## config.mk

```make
export PLATFORM = asap7
export DESIGN_NAME = bus_arbiter_rr
export DESIGN_NICKNAME = d
export VERILOG_FILES = /design/src/rtl/bus_arbiter_rr.sv
export SDC_FILE = /design/constraint.sdc
export NUM_CORES = 1
export LEC_CHECK = 0
export BUFFER_PORTS_ARGS = -buffer_cell BUFx2_ASAP7_75t_R
export CAP_MARGIN = 20
export CORE_MARGIN = 1
export CORE_UTILIZATION = 62
export CORNER = BC
export CTS_CLUSTER_DIAMETER = 10
export DETAILED_ROUTE_END_ITERATION = 10
export PLACE_DENSITY = 0.83
export SKIP_CTS_REPAIR_TIMING = 1
export SLEW_MARGIN = 10
export SYNTH_ARGS = -nofsm -noshare
export SYNTH_HDL_FRONTEND = slang
export SYNTH_SLANG_ARGS = --single-unit
```

## constraint.sdc

```tcl
# times in ps, capacitances in fF
create_clock -name clk -period 350 [get_ports clk]
set_input_delay 70 -clock clk [delete_from_list [all_inputs] [get_ports clk]]
set_output_delay 70 -clock clk [all_outputs]
set_load 5 [all_outputs]
```

## src/rtl/bus_arbiter_rr.sv

```systemverilog
// Bus arbiter for up to 16 masters, with fixed or round-robin priority.
// A grant runs GRANT -> WAIT_ADDR -> STROBE -> HOLD -> RELEASE.
// All outputs are registered. They are computed from the next state.
//
// state       | meaning
// ------------+-----------------------------------------------------------
// S_IDLE      | bus free; a pending request is arbitrated on each edge
// S_GRANT     | winner latched; one cycle before address decode is checked
// S_WAIT_ADDR | waiting for address_valid_i; timeout down-counter running
// S_STROBE    | data_strobe_o high for STROBE_CYCLES cycles
// S_HOLD      | bus kept until the granted master drops its request
// S_RELEASE   | one idle cycle with grant and target_ready removed
module bus_arbiter_rr #(
  parameter int NUM_MASTERS     = 4,
  parameter int CLK_MAX_TIMEOUT = 10,
  parameter int PRIORITY_MODE   = 1,
  parameter int STROBE_CYCLES   = 1,
  localparam int IDX_W          = (NUM_MASTERS > 1) ? $clog2(NUM_MASTERS) : 1
) (
  input  logic                   clk,
  input  logic                   rst_n,
  input  logic [NUM_MASTERS-1:0] barq_i,
  input  logic                   address_valid_i,
  output logic [NUM_MASTERS-1:0] bagd_o,
  output logic                   target_ready_o,
  output logic                   data_strobe_o,
  output logic                   error_o,
  output logic [IDX_W-1:0]       grant_idx_o,
  output logic [7:0]             err_cnt_o
);

  typedef enum logic [2:0] {
    S_IDLE, S_GRANT, S_WAIT_ADDR, S_STROBE, S_HOLD, S_RELEASE
  } state_e;

  localparam logic [7:0] TIMEOUT_LOAD = 8'(CLK_MAX_TIMEOUT - 1);
  localparam logic [7:0] STROBE_LOAD  = 8'(STROBE_CYCLES - 1);

  state_e                 state_q, state_d;
  logic [7:0]             cnt_q, cnt_d;
  logic [NUM_MASTERS-1:0] bagd_q, bagd_d;
  logic                   target_ready_q, target_ready_d;
  logic                   data_strobe_q, data_strobe_d;
  logic                   error_q, error_d;
  logic [IDX_W-1:0]       grant_idx_q, grant_idx_d;
  logic [7:0]             err_cnt_q, err_cnt_d;

  logic                   win_found;
  logic [IDX_W-1:0]       win_idx;
  logic [NUM_MASTERS-1:0] win_oh;
  logic                   own_req;
  logic                   timeout_evt;
  logic                   start_grant;

  // The grant is one-hot. This reads the granted master's request without indexing by grant_idx.
  assign own_req = |(barq_i & bagd_q);

  always_comb begin : winner_search
    int cand;
    cand      = 0;
    win_found = 1'b0;
    win_idx   = '0;
    win_oh    = '0;
    for (int i = 0; i < NUM_MASTERS; i++) begin
      if (PRIORITY_MODE == 1 && NUM_MASTERS > 1) begin
        cand = int'(grant_idx_q) + 1 + i;
        if (cand >= NUM_MASTERS) cand = cand - NUM_MASTERS;
      end else begin
        cand = i;
      end
      if (!win_found && ((barq_i >> cand) & NUM_MASTERS'(1)) != '0) begin
        win_found = 1'b1;
        win_idx   = IDX_W'(cand);
        win_oh    = NUM_MASTERS'(1) << cand;
      end
    end
  end

  always_ff @(posedge clk or negedge rst_n) begin
    if (!rst_n) begin
      state_q        <= S_IDLE;
      cnt_q          <= '0;
      bagd_q         <= '0;
      target_ready_q <= 1'b0;
      data_strobe_q  <= 1'b0;
      error_q        <= 1'b0;
      grant_idx_q    <= IDX_W'(NUM_MASTERS - 1);
      err_cnt_q      <= '0;
    end else begin
      state_q        <= state_d;
      cnt_q          <= cnt_d;
      bagd_q         <= bagd_d;
      target_ready_q <= target_ready_d;
      data_strobe_q  <= data_strobe_d;
      error_q        <= error_d;
      grant_idx_q    <= grant_idx_d;
      err_cnt_q      <= err_cnt_d;
    end
  end

  // A dropped request beats address_valid_i. address_valid_i beats the timeout.
  always_comb begin : next_state
    state_d     = state_q;
    cnt_d       = cnt_q;
    timeout_evt = 1'b0;
    case (state_q)
      S_IDLE: begin
        if (win_found) begin
          state_d = S_GRANT;
          cnt_d   = TIMEOUT_LOAD;
        end
      end
      S_GRANT: state_d = S_WAIT_ADDR;
      S_WAIT_ADDR: begin
        if (!own_req) begin
          state_d = S_RELEASE;
        end else if (address_valid_i) begin
          state_d = S_STROBE;
          cnt_d   = STROBE_LOAD;
        end else if (cnt_q == '0) begin
          state_d     = S_RELEASE;
          timeout_evt = 1'b1;
        end else begin
          cnt_d = cnt_q - 8'd1;
        end
      end
      S_STROBE: begin
        if (!own_req) begin
          state_d = S_RELEASE;
        end else if (cnt_q == '0) begin
          state_d = S_HOLD;
        end else begin
          cnt_d = cnt_q - 8'd1;
        end
      end
      S_HOLD: begin
        if (!own_req) state_d = S_RELEASE;
      end
      S_RELEASE: state_d = S_IDLE;
      default:   state_d = S_IDLE;
    endcase
  end

  always_comb begin : output_decode
    start_grant    = (state_q == S_IDLE) && (state_d == S_GRANT);
    bagd_d         = bagd_q;
    grant_idx_d    = grant_idx_q;
    if (start_grant) begin
      bagd_d      = win_oh;
      grant_idx_d = win_idx;
    end else if (state_d == S_IDLE || state_d == S_RELEASE) begin
      bagd_d = '0;
    end
    target_ready_d = !(state_d inside {S_IDLE, S_RELEASE});
    data_strobe_d  = (state_d == S_STROBE);
    error_d        = timeout_evt;
    err_cnt_d      = err_cnt_q;
    if (timeout_evt && err_cnt_q != 8'hFF) err_cnt_d = err_cnt_q + 8'd1;
  end

  assign bagd_o         = bagd_q;
  assign target_ready_o = target_ready_q;
  assign data_strobe_o  = data_strobe_q;
  assign error_o        = error_q;
  assign grant_idx_o    = grant_idx_q;
  assign err_cnt_o      = err_cnt_q;

endmodule

```

# Word-level counts from Yosys, hierarchy flattened
# Cells that the tools add are included.
[word_totals]
ff_bits = 28
in_bits = 7
output_inout_bits = 17
word_cells = 96
[op_classes]
addsub = 10
n_lt_le_gt_ge = 4
eq_ne = 11
shift = 8
muxes = 36
bitwise = 1
reduce_logical = 18
[ops]
columns = ["cell", "count"]
rows = [
  ["$mux 32", 4],
  ["$shl 1x32->4 const A", 4],
  ["$shr 4x32->1", 4],
  ["$ge 32x4->1 const B", 3],
  ["$sub 32x4->32 const B", 3],
  ["$mux 8", 5],
  ["$add 32x2->32 const B", 1],
  ["$add 32x3->32 const B", 1],
  ["$mux 4", 6],
  ["$pmux 8 s3", 1],
  ["$mux 3", 7],
  ["$pmux 3 s5", 1],
  ["$eq 3x2->1 const B", 3],
  ["$add 8x1->8 const B", 1],
  ["$logic_not 8->1", 1],
  ["$mux 1", 8],
  ["$mux 2", 4],
  ["$ne 8x8->1 const B", 1],
  ["$sub 8x1->8 const B", 1],
  ["$eq 3x1->1 const B", 2],
  ["$eq 3x3->1 const B", 2],
  ["$logic_not 3->1", 2],
  ["$ne 2x2->1 const B", 3],
  ["$logic_and 1x1->1", 5],
  ["11 further kinds", 15],
]

# Depth between registers and ports, before layout
# Gate-level depths: netlist of run 1.
[logic_depth]
word_depth = 20
depth_mapped = 8
depth_no_buf = 6

# Worst setup path before layout of run 1
# OpenSTA, ideal clock, no wires.
[synth_path]
path_kind = "input-to-reg"
startpoint = "input port barq_i[2]"
endpoint = "register err_cnt_q[2], in the netlist err_cnt_o[2]"
setup_time_ps = 15.4
arrival_ps = 227.2
required_ps = 334.6
slack_ps = 107.4
path_stages = 7
path_buffers = 2
cell_sequence = "BUFx2 -> AO22x1 -> OA21x2 -> AND5x1 -> BUFx6f -> AND4x2 -> XNOR2x1"
[synth_between]
elab_chain_cells = 5
[synth_rtl]
columns = ["element", "line_no", "rtl"]
rows = [
  ["from (decl)", "22", "input logic [NUM_MASTERS-1:0] barq_i,"],
  ["$and 4x4->4", "56", "assign own_req = |(barq_i & bagd_q);"],
  ["$reduce_or 4->1", "56", ""],
  ["$mux 1", "115", "if (!own_req) begin"],
  ["$mux 1", "106", "case (state_q)"],
  ["named net error_d", "44", "logic error_q, error_d;"],
  ["$logic_and 1x1->1", "158", "if (timeout_evt && err_cnt_q != 8'hFF) err_cnt_d = err_cnt_q + 8'd1;"],
  ["to (signal assigned)", "97", "err_cnt_q <= err_cnt_d;"],
  ["to (decl)", "46", "logic [7:0] err_cnt_q, err_cnt_d;"],
]
# The timed path passes the listed nets, and every way through them passes these cells.
# A chain may end at the register's enable or synchronous reset.

# Worst setup path after layout of run 1
[layout_path]
startpoint = "register cnt_q[0]"
endpoint = "register err_cnt_q[2], in the netlist err_cnt_o[2]"
[layout_between]
elab_chain_cells = 6
[layout_rtl]
columns = ["element", "line_no", "rtl"]
rows = [
  ["from (decl)", "40", "logic [7:0] cnt_q, cnt_d;"],
  ["from (signal assigned)", "91", "cnt_q <= cnt_d;"],
  ["$logic_not 8->1", "120", "end else if (cnt_q == '0) begin"],
  ["$mux 1", "120", ""],
  ["$mux 1", "117", "end else if (address_valid_i) begin"],
  ["$mux 1", "115", ""],
  ["$mux 1", "106", ""],
  ["$logic_and 1x1->1", "158", ""],
]
# No other way between the ends.

==> results.py, run 1 <==
metrics = {
    "status": {
        "status": "completed",
    },
    "synth": {
        "synth.avg_cell_area_um2": 0.1356,
        "synth_common_cells": "INVx1 (30), DFFASRHQNx1 (28), OAI21x1 (13), AO21x1 (12), OA21x2 (10)",
        "ys_seq_elements": 28,
        "synthArstFlopShare_pct": 100.0,
        "ys_types": 30,
        "yosysSeqAreaShare_pct": 41.86,
        "synthFlopType": "DFFASRHQNx1",
        "synth.yosys.warnings": 1,
        "yosysMostFrequentCell": "INVx1",
        "synth_area_um2": 25.36,
        "synth_area_leaders": "DFFASRHQNx1 (42%), OAI21x1 (6.0%), INVx1 (5.2%)",
        "synth_top_area_share_pct": 41.86,
        "syn_inst": 187,
        "synth_top_cell_by_area": "DFFASRHQNx1",
    },
    "route": {
        "wl_m2_um": 152,
        "drtIter0Drc": 26,
        "wl_um": 422,
        "drt_first_pass_iters": 2,
        "top_layer": "M5",
        "route.detailed.drc": 0,
        "wl_m4_um": 48,
        "wire_per_inst_um": 1.535,
        "vias": 1782,
        "viasPerCell": 6.480,
        "antenna_left": 0,
        "wl_m3_um": 213,
    },
    "setup_path": {
        "worstReg2RegStart": "cnt_q[0]",
        "cp_max_fo": 8,
        "cp-start-kind": "flip-flop",
        "path_class": "flip-flop to flip-flop",
        "worstSetupEndpointType": "flip-flop",
        "rrSetupSlack_ps": 96,
        "worstPathRequired_ps": 374,
        "crit_chain": "AND4x1 -> AND4x1 -> AND5x1 -> AND4x2 -> XNOR2x1",
        "cp.arrival_ps": 279,
        "r2r_cells": 5,
        "max_stage_delay_ps": 58,
        "slowest_stage": "DFFASRHQNx1",
        "crit_buf_inv": 0,
        "path_common_cell": "AND4x1",
        "critPathTopFamily": "simple AND/OR/NAND/NOR gates",
        "r2r_end": "err_cnt_o[2]",
    },
    "layout": {
        "seqCellArea_um2": 10.61,
        "syn2layout_area_growth_pct": 14.03,
        "nets": 237,
        "n_fill_cell": 208,
        "diodes": 0,
        "layout-drive-gt1-share_pct": 26.64,
        "multi_input_area_um2": 12.23,
    },
    "placement": {
        "place.detailed.hpwl_um": 331.1,
        "gp_congestion": 0.5096,
        "post-place-ws_ps": 86.03,
        "port_buffers": 23,
    },
    "timing": {
        "rsz0062_at_grt": "no",
        "setup_violations": 0,
        "finalClockSkew_ps": 4.536,
        "min_period_over_period_pct": 72.68,
        "finalMaxSlewViolations": 0,
        "fin_crit_ps": 254.4,
        "setup_ws_ps": 95.62,
        "finalSetupTns_ps": 0,
        "hold_viol": 0,
        "max-slew-margin-rel_pct": 71.56,
        "fmax_ghz": 3.931,
        "worstMarginPinSlew_ps": 91.02,
    },
    "global_routing": {
        "grt_usage_pct": 7.632,
        "grt_overflow_total": 0,
        "grt_pass1_wl_um": 697,
        "grt_start_max_net_pins": 29,
        "grt_pass1_vias": 1600,
    },
    "pwr": {
        "p_comb_share_pct": 57.7,
        "swShare_pct": 45.36,
        "p_int_mw": 0.3275,
        "power.density_nw_per_um2": 20730,
        "p_total_mw": 0.5994,
        "p_seq_share_pct": 32.3,
        "p_switching_mw": 0.2719,
        "p_clk_share_pct": 9.9,
        "vdd_ir_drop_max_v": 0.006857,
        "p_leak_nw": 14.31,
    },
    "die": {
        "rows": 23,
        "ios": 24,
        "core-area_um2": 39.23,
        "die_h_um": 8.394,
        "initial_core_util_pct": 64.62,
        "dieWidth_um": 8.394,
        "die_area_um2": 70.46,
    },
    "clock_tree": {
        "cts_buffers": 3,
        "clockBufferDepth": 2,
        "htreeDepth": 1,
        "cts_tree": "done",
        "clock_latency_ps": 39,
        "cts_sinks": 28,
        "path_clk_slew_ps": 34,
        "clockRootBuffer": "BUFx2",
    },
    "min_path": {
        "min_path_type": "input pin to async pin",
    },
    "run": {
        "drv_cap": 0,
    },
}
layout make-up:
cell class                 count  share of cell area [%]
tap                           46                   4.639
multi-input combinational    114                   42.31
clock buffer                   4                   1.362
timing repair buffer          23                   5.799
tie                           28                   4.236
sequential                    28                   36.71
inverter                      32                   4.942
kinds of logic (layout without fill, tap and decap cells):
family | count (synthesis) | after routing | synth area share, %
and+or+nand+nor | 51 | 51 | 18.98
DFF | 28 | 28 | 41.86
other | 1 | 28 | 0.1725
AOI/OAI and AO/OA | 56 | 56 | 24.73
buffers and inverters | 44 | 59 | 9.718
xor gates and xnor gates | 7 | 7 | 4.543
stage by stage:
step / cell area [µm²] / util, % / hold WS [ps] / instances
after floorplan: 26.54 / - / 39.63 / 214
after global placement: 28.52 / 72.69 / 41.58 / 271
after detailed placement: 28.52 / 72.69 / 41.91 / 271
after CTS: 28.91 / 73.69 / 41.67 / 275
after global routing: 28.91 / 73.69 / 42.58 / 275
final: 28.91 / 73.69 / 41.43 / 275
how the worst max path moves through the flow:
| stage | startpoint | end | slack, ps | cells past startpoint |
|---|---|---|---|---|
| after detailed placement | barq_i[3] | err_cnt_o[2] | 86 | 6 |
| after CTS | cnt_q[0] | err_cnt_o[2] | 100 | 5 |
| after floorplan | barq_i[2] | err_cnt_o[2] | 107 | 7 |
| final | cnt_q[0] | err_cnt_o[2] | 96 | 5 |
| after global routing | cnt_q[0] | err_cnt_o[6] | 92 | 5 |
| after global placement | barq_i[3] | err_cnt_o[2] | 89 | 6 |
placed cells by master, fill, tap and decap left out, drive strengths merged, types with 7 or more instances in the layout:
cell	count
INV	32
DFFASRHQN	28
TIEHI	28
BUF	27
OAI21	13
AO21	12
OA21	10
NAND2	9
AO32	8
AND2	7
AND3	7
AND4	7
XNOR2	7
routing by layer:
layer  global-route usage, %  up-vias
M4                     2.281       11
M1                         -      690
M5                     1.323        0
M7                         0        -
M2                     17.75      964
M3                     15.84      117
M6                         0        0
registers in the layout, summed over array words and instances (netlist names):
signal          count
data_strobe_o       1
error_o             1
state_q             3
grant_idx_o         2
cnt_q               8
target_ready_o      1
bagd_o              4
err_cnt_o           8
power groups by stage:
stage	combinational [mW]	sequential [mW]	clock [mW]
2_1_floorplan	0.334	0.175	0
3_3_place_gp	0.339	0.195	0
3_5_place_dp	0.346	0.196	0
4_1_cts	0.346	0.193	0.0604
5_1_grt	0.360	0.196	0.0628
6_report	0.346	0.194	0.0595
Note: power is estimated with default switching activity, not from simulation.
==> run 2, diff against run 1 <==
--- a/config.mk
+++ b/config.mk
@@ -8,11 +8,11 @@
 export BUFFER_PORTS_ARGS = -buffer_cell BUFx2_ASAP7_75t_R
 export CAP_MARGIN = 20
 export CORE_MARGIN = 1
-export CORE_UTILIZATION = 62
+export CORE_UTILIZATION = 52
 export CORNER = BC
 export CTS_CLUSTER_DIAMETER = 10
 export DETAILED_ROUTE_END_ITERATION = 10
-export PLACE_DENSITY = 0.83
+export PLACE_DENSITY = 0.74
 export SKIP_CTS_REPAIR_TIMING = 1
 export SLEW_MARGIN = 10
 export SYNTH_ARGS = -nofsm -noshare
==> constraint.sdc (replaced) <==
# times in ps, capacitances in fF
create_clock -name clk -period 230 [get_ports clk]
set_input_delay 46 -clock clk [delete_from_list [all_inputs] [get_ports clk]]
set_output_delay 46 -clock clk [all_outputs]
set_load 5 [all_outputs]
==> results.py, run 2 (synthesized netlist as in run 1, its figures left out) <==
metrics = {
    "placement": {
        "port_buffers": 23,
        "postPlaceCellArea_um2": 29.86,
        "gp_congestion": 0.5344,
        "dp_cells": 289,
        "place.detailed.hpwl_um": 320.9,
    },
    "timing": {
        "fin_crit_ps": 219.9,
        "finalMaxSlewViolations": 0,
        "worstMarginPinSlew_ps": 93.64,
        "min_period_over_period_pct": 95.62,
        "setup_violations": 0,
        "fmax_ghz": 4.547,
        "rsz0062_at_grt": "no",
        "max-slew-margin-rel_pct": 70.74,
        "hold_viol": 0,
        "finalSetupTns_ps": 0,
        "finalClockSkew_ps": 3.298,
    },
    "clock_tree": {
        "clock_latency_ps": 37,
        "cts_sinks": 28,
        "htreeDepth": 1,
        "clockBufferDepth": 2,
        "cts_tree": "done",
        "cts_buffers": 3,
        "clockRootBuffer": "BUFx2",
        "path_clk_slew_ps": 32,
    },
    "route": {
        "drt_first_pass_iters": 2,
        "antenna_left": 0,
        "vias": 1844,
        "viasPerCell": 6.315,
        "wl_um": 407,
        "wire_per_inst_um": 1.394,
        "route.detailed.drc": 0,
        "drtIter0Drc": 41,
    },
    "die": {
        "ios": 24,
        "die_h_um": 8.982,
        "rows": 25,
        "core-area_um2": 46.66,
        "dieWidth_um": 8.982,
        "die_area_um2": 80.68,
        "initial_core_util_pct": 54.34,
    },
    "setup_path": {
        "slowest_stage": "DFFASRHQNx1",
        "worstPathRequired_ps": 255,
        "cp.arrival_ps": 245,
        "path_class": "flip-flop to flip-flop",
        "worstSetupEndpointType": "flip-flop",
        "crit_chain": "INVx1 -> AND2x2 -> OA21x2 -> AND5x1 -> AND4x2 -> XNOR2x1",
        "cp_max_fo": 8,
        "max_stage_delay_ps": 52,
        "cp-start-kind": "flip-flop",
    },
    "layout": {
        "instances_no_fill": 292,
        "layout_common_cells": "INVx1 (30), DFFASRHQNx1 (28), TIEHIx1 (28)",
        "mostFrequentLayoutCell": "INVx1",
        "post-route-util_pct": 64.47,
        "diodes": 0,
        "n_fill_cell": 283,
        "syn2layout_area_growth_pct": 18.63,
        "stdcell_area_um2": 30.08,
        "nets": 251,
        "layout-drive-gt1-share_pct": 30.58,
    },
    "min_path": {
        "min_path_type": "input pin to async pin",
    },
    "pwr": {
        "p_leak_nw": 15.28,
        "vdd_ir_drop_max_v": 0.007279,
        "power.density_nw_per_um2": 30880,
    },
    "global_routing": {
        "grt_start_max_net_pins": 29,
        "grt_pass1_wl_um": 701,
        "grt_overflow_total": 0,
        "grt_usage_pct": 6.751,
        "grt_pass1_vias": 1605,
    },
    "run": {
        "drv_cap": 0,
    },
    "status": {
        "status": "completed",
    },
}
==> run 2: changes by cell type in the layout (fill, tap and decap cells not counted) <==
cell / change
BUFx3: +14
BUFx8: -1
==> run 2: stage by stage <==
stage          power [mW]  hold slack [ps]  setup slack (ps)
4_1_cts            0.9319            17.77             10.76
5_1_grt            0.9667            17.27             5.637
6_report           0.9288            14.13             10.09
3_5_place_dp       0.8657            42.00             13.83
3_3_place_gp       0.8652            41.58             15.29
2_1_floorplan      0.7753            20.21             3.289
==> run 2: power by group <==
group	internal, mW	total (mW)	switching (mW)
Combinational	0.268	0.591	0.323
Clock	0.0180	0.0689	0.0509
Sequential	0.228	0.269	0.0408
Total	0.514	0.929	0.415
==> run 2: final cells by class <==
class	instances	area [µm²]	share of cell area, %
Multi-Input combinational cell	114	12.23	40.67
Sequential cell	28	10.61	35.29
Timing Repair Buffer	37	2.901	9.646
Tap cell	50	1.458	4.847
Inverter	32	1.429	4.750
Tie cell	28	1.225	4.072
Clock buffer	3	0.2187	0.7271
==> run 2: metal layers <==
| layer | global-route usage, % | wire length (µm) |
|---|---|---|
| M7 | 0 | 0 |
| M6 | 0 | 0 |
| M5 | 2.198 | 11 |
| M2 | 15.66 | 155 |
| M4 | 2.466 | 48 |
| M3 | 12.68 | 191 |
==> run 2: worst max-delay path: cells and delay by family, from the launching register on <==
kind / cells / cell delay (ps)
AO/OA/AOI/OAI: 1 / 19
XOR/XNOR: 1 / 16
buffers and inverters: 1 / 16
flip-flops: 1 / 52
AND/OR/NAND/NOR: 3 / 102
==> run 2: final timing paths <==
check,cells past startpoint,slack (ps),endpoint,from
max in group asynchronous,1,169,grant_idx_o[0],rst_n
min in group clk,3,32,bagd_o[0],barq_i[0]
min reg2reg,1,42,err_cnt_o[7],err_cnt_o[7]
min,1,14,err_cnt_o[0],rst_n
max,6,10,err_cnt_o[6],state_q[1]
max reg2reg,6,10,err_cnt_o[6],state_q[1]
==> run 3, diff against run 2 <==
--- a/config.mk
+++ b/config.mk
@@ -7,6 +7,7 @@
 export LEC_CHECK = 0
 export BUFFER_PORTS_ARGS = -buffer_cell BUFx2_ASAP7_75t_R
 export CAP_MARGIN = 20
+export CORE_ASPECT_RATIO = 1.4
 export CORE_MARGIN = 1
 export CORE_UTILIZATION = 52
 export CORNER = BC
==> results.py, run 3 (synthesized netlist as in run 1, its figures left out) <==
metrics = {
    "route": {
        "wl_m4_um": 29,
        "drt_first_pass_iters": 2,
        "drtIter0Drc": 20,
        "vias": 1840,
        "viasPerCell": 6.113,
        "route.detailed.drc": 0,
        "antenna_left": 0,
        "wl_m2_um": 148,
        "wl_um": 441,
        "wire_per_inst_um": 1.465,
        "wl_m3_um": 249,
    },
    "timing": {
        "setup_violations": 0,
        "finalSetupTns_ps": 0,
        "fin_crit_ps": 221.8,
        "finalMaxSlewViolations": 0,
        "finalClockSkew_ps": 4.737,
        "max-slew-margin-rel_pct": 69.53,
        "holdWs_ps": 14.83,
        "rsz0062_at_grt": "no",
        "worstMarginPinSlew_ps": 97.49,
        "min_period_over_period_pct": 96.43,
        "hold_viol": 0,
        "fmax_ghz": 4.509,
    },
    "clock_tree": {
        "clockBufferDepth": 2,
        "cts_tree": "done",
        "cts_sinks": 28,
        "cts_buffers": 3,
        "clock_latency_ps": 40,
        "clockRootBuffer": "BUFx2",
        "htreeDepth": 1,
        "path_clk_slew_ps": 34,
    },
    "setup_path": {
        "cp-start-kind": "flip-flop",
        "crit_buf_inv": 0,
        "r2r_end": "err_cnt_o[2]",
        "path_common_cell": "AND4x1",
        "crit_chain": "AND4x1 -> AND4x1 -> AND5x1 -> AND4x2 -> XNOR2x1",
        "path_class": "flip-flop to flip-flop",
        "slowest_stage": "DFFASRHQNx1",
        "worstReg2RegStart": "cnt_q[1]",
        "worstSetupEndpointType": "flip-flop",
        "rrSetupSlack_ps": 8,
        "max_stage_delay_ps": 53,
        "cp.arrival_ps": 247,
        "endpoint": "err_cnt_o[2]",
        "r2r_cells": 5,
        "worstPathRequired_ps": 256,
        "critPathTopFamily": "simple AND/OR/NAND/NOR gates",
        "worst-path-stages": 5,
        "cp_max_fo": 8,
        "cp-startpoint": "cnt_q[1]",
    },
    "global_routing": {
        "grt_pass1_vias": 1759,
        "grt_pass1_wl_um": 762,
        "grt_usage_pct": 7.114,
        "grt_start_max_net_pins": 29,
        "grt_overflow_total": 0,
    },
    "die": {
        "dieWidth_um": 7.901,
        "die_h_um": 10.26,
        "die_area_um2": 81.07,
        "initial_core_util_pct": 53.67,
        "rows": 30,
        "ios": 24,
        "core-area_um2": 47.24,
    },
    "pwr": {
        "power.density_nw_per_um2": 30840,
        "vdd_ir_drop_max_v": 0.01192,
        "p_leak_nw": 15.18,
    },
    "placement": {
        "place.detailed.hpwl_um": 346.8,
        "port_buffers": 23,
        "gp_congestion": 0.5410,
    },
    "run": {
        "drv_cap": 0,
    },
    "layout": {
        "syn2layout_area_growth_pct": 19.38,
        "mostFrequentLayoutCell": "INVx1",
        "nets": 249,
        "layout-drive-gt1-share_pct": 30.29,
        "n_fill_cell": 290,
        "seqCellArea_um2": 10.61,
        "diodes": 0,
        "layout_common_cells": "INVx1 (30), DFFASRHQNx1 (28), TIEHIx1 (28)",
        "multi_input_area_um2": 12.23,
    },
    "min_path": {
        "min_path_type": "input pin to async pin",
    },
    "status": {
        "status": "completed",
    },
}
## run 3: how the worst min path moves through the flow
stage                     end  slack, ps  depth (start not counted)
6_report            bagd_o[3]         15                          1
5_1_grt             bagd_o[3]         16                          1
4_1_cts              cnt_q[0]         17                          1
3_5_place_dp     err_cnt_o[7]         42                          1
3_3_place_gp     err_cnt_o[7]         42                          1
2_1_floorplan  grant_idx_o[0]         20                          0
## run 3: layout make-up
type / instances / share of cell area, %
clock inverter: 1 / 0.2408
timing repair buffer: 35 / 9.008
inverter: 32 / 4.721
clock buffer: 3 / 0.7225
multi-input combinational: 114 / 40.41
tie: 28 / 4.046
sequential: 28 / 35.07
tap: 60 / 5.780
## run 3: worst reg2reg max path, delay by kind of cell (launching register included)
| family | cells | stage delay, ps |
|---|---|---|
| xor gates and xnor gates | 1 | 16 |
| and+or+nand+nor | 4 | 141 |
| DFF | 1 | 53 |
## run 3: per-layer routing
layer	vias to the layer above	GRT usage, %	part of all wire (%)
M2	1022	15.00	34
M3	89	15.41	56
M4	16	1.485	6.6
M5	0	2.625	3.2
M6	0	0	0
M1	713	-	-
M7	-	0	0
## run 3: power by group
| part | internal (mW) | leakage (nW) | switching [mW] |
|---|---|---|---|
| clock | 0.0207 | 0.179 | 0.0574 |
| sequential | 0.228 | 3.11 | 0.0425 |
| combinational | 0.261 | 11.9 | 0.324 |
## run 3: per-stage QoR
step | power, mW | util, % | setup WS [ps] | instance area [µm²] | instances
after global routing | 0.9690 | 64.07 | 2.450 | 30.27 | 301
final | 0.9336 | 64.07 | 8.202 | 30.27 | 301
after CTS | 0.9356 | 64.07 | 9.222 | 30.27 | 301
after global placement | 0.8562 | 63.46 | 14.98 | 29.98 | 297
after detailed placement | 0.8604 | 63.46 | 13.03 | 29.98 | 297
after floorplan | 0.7753 | - | 3.289 | 26.54 | 214
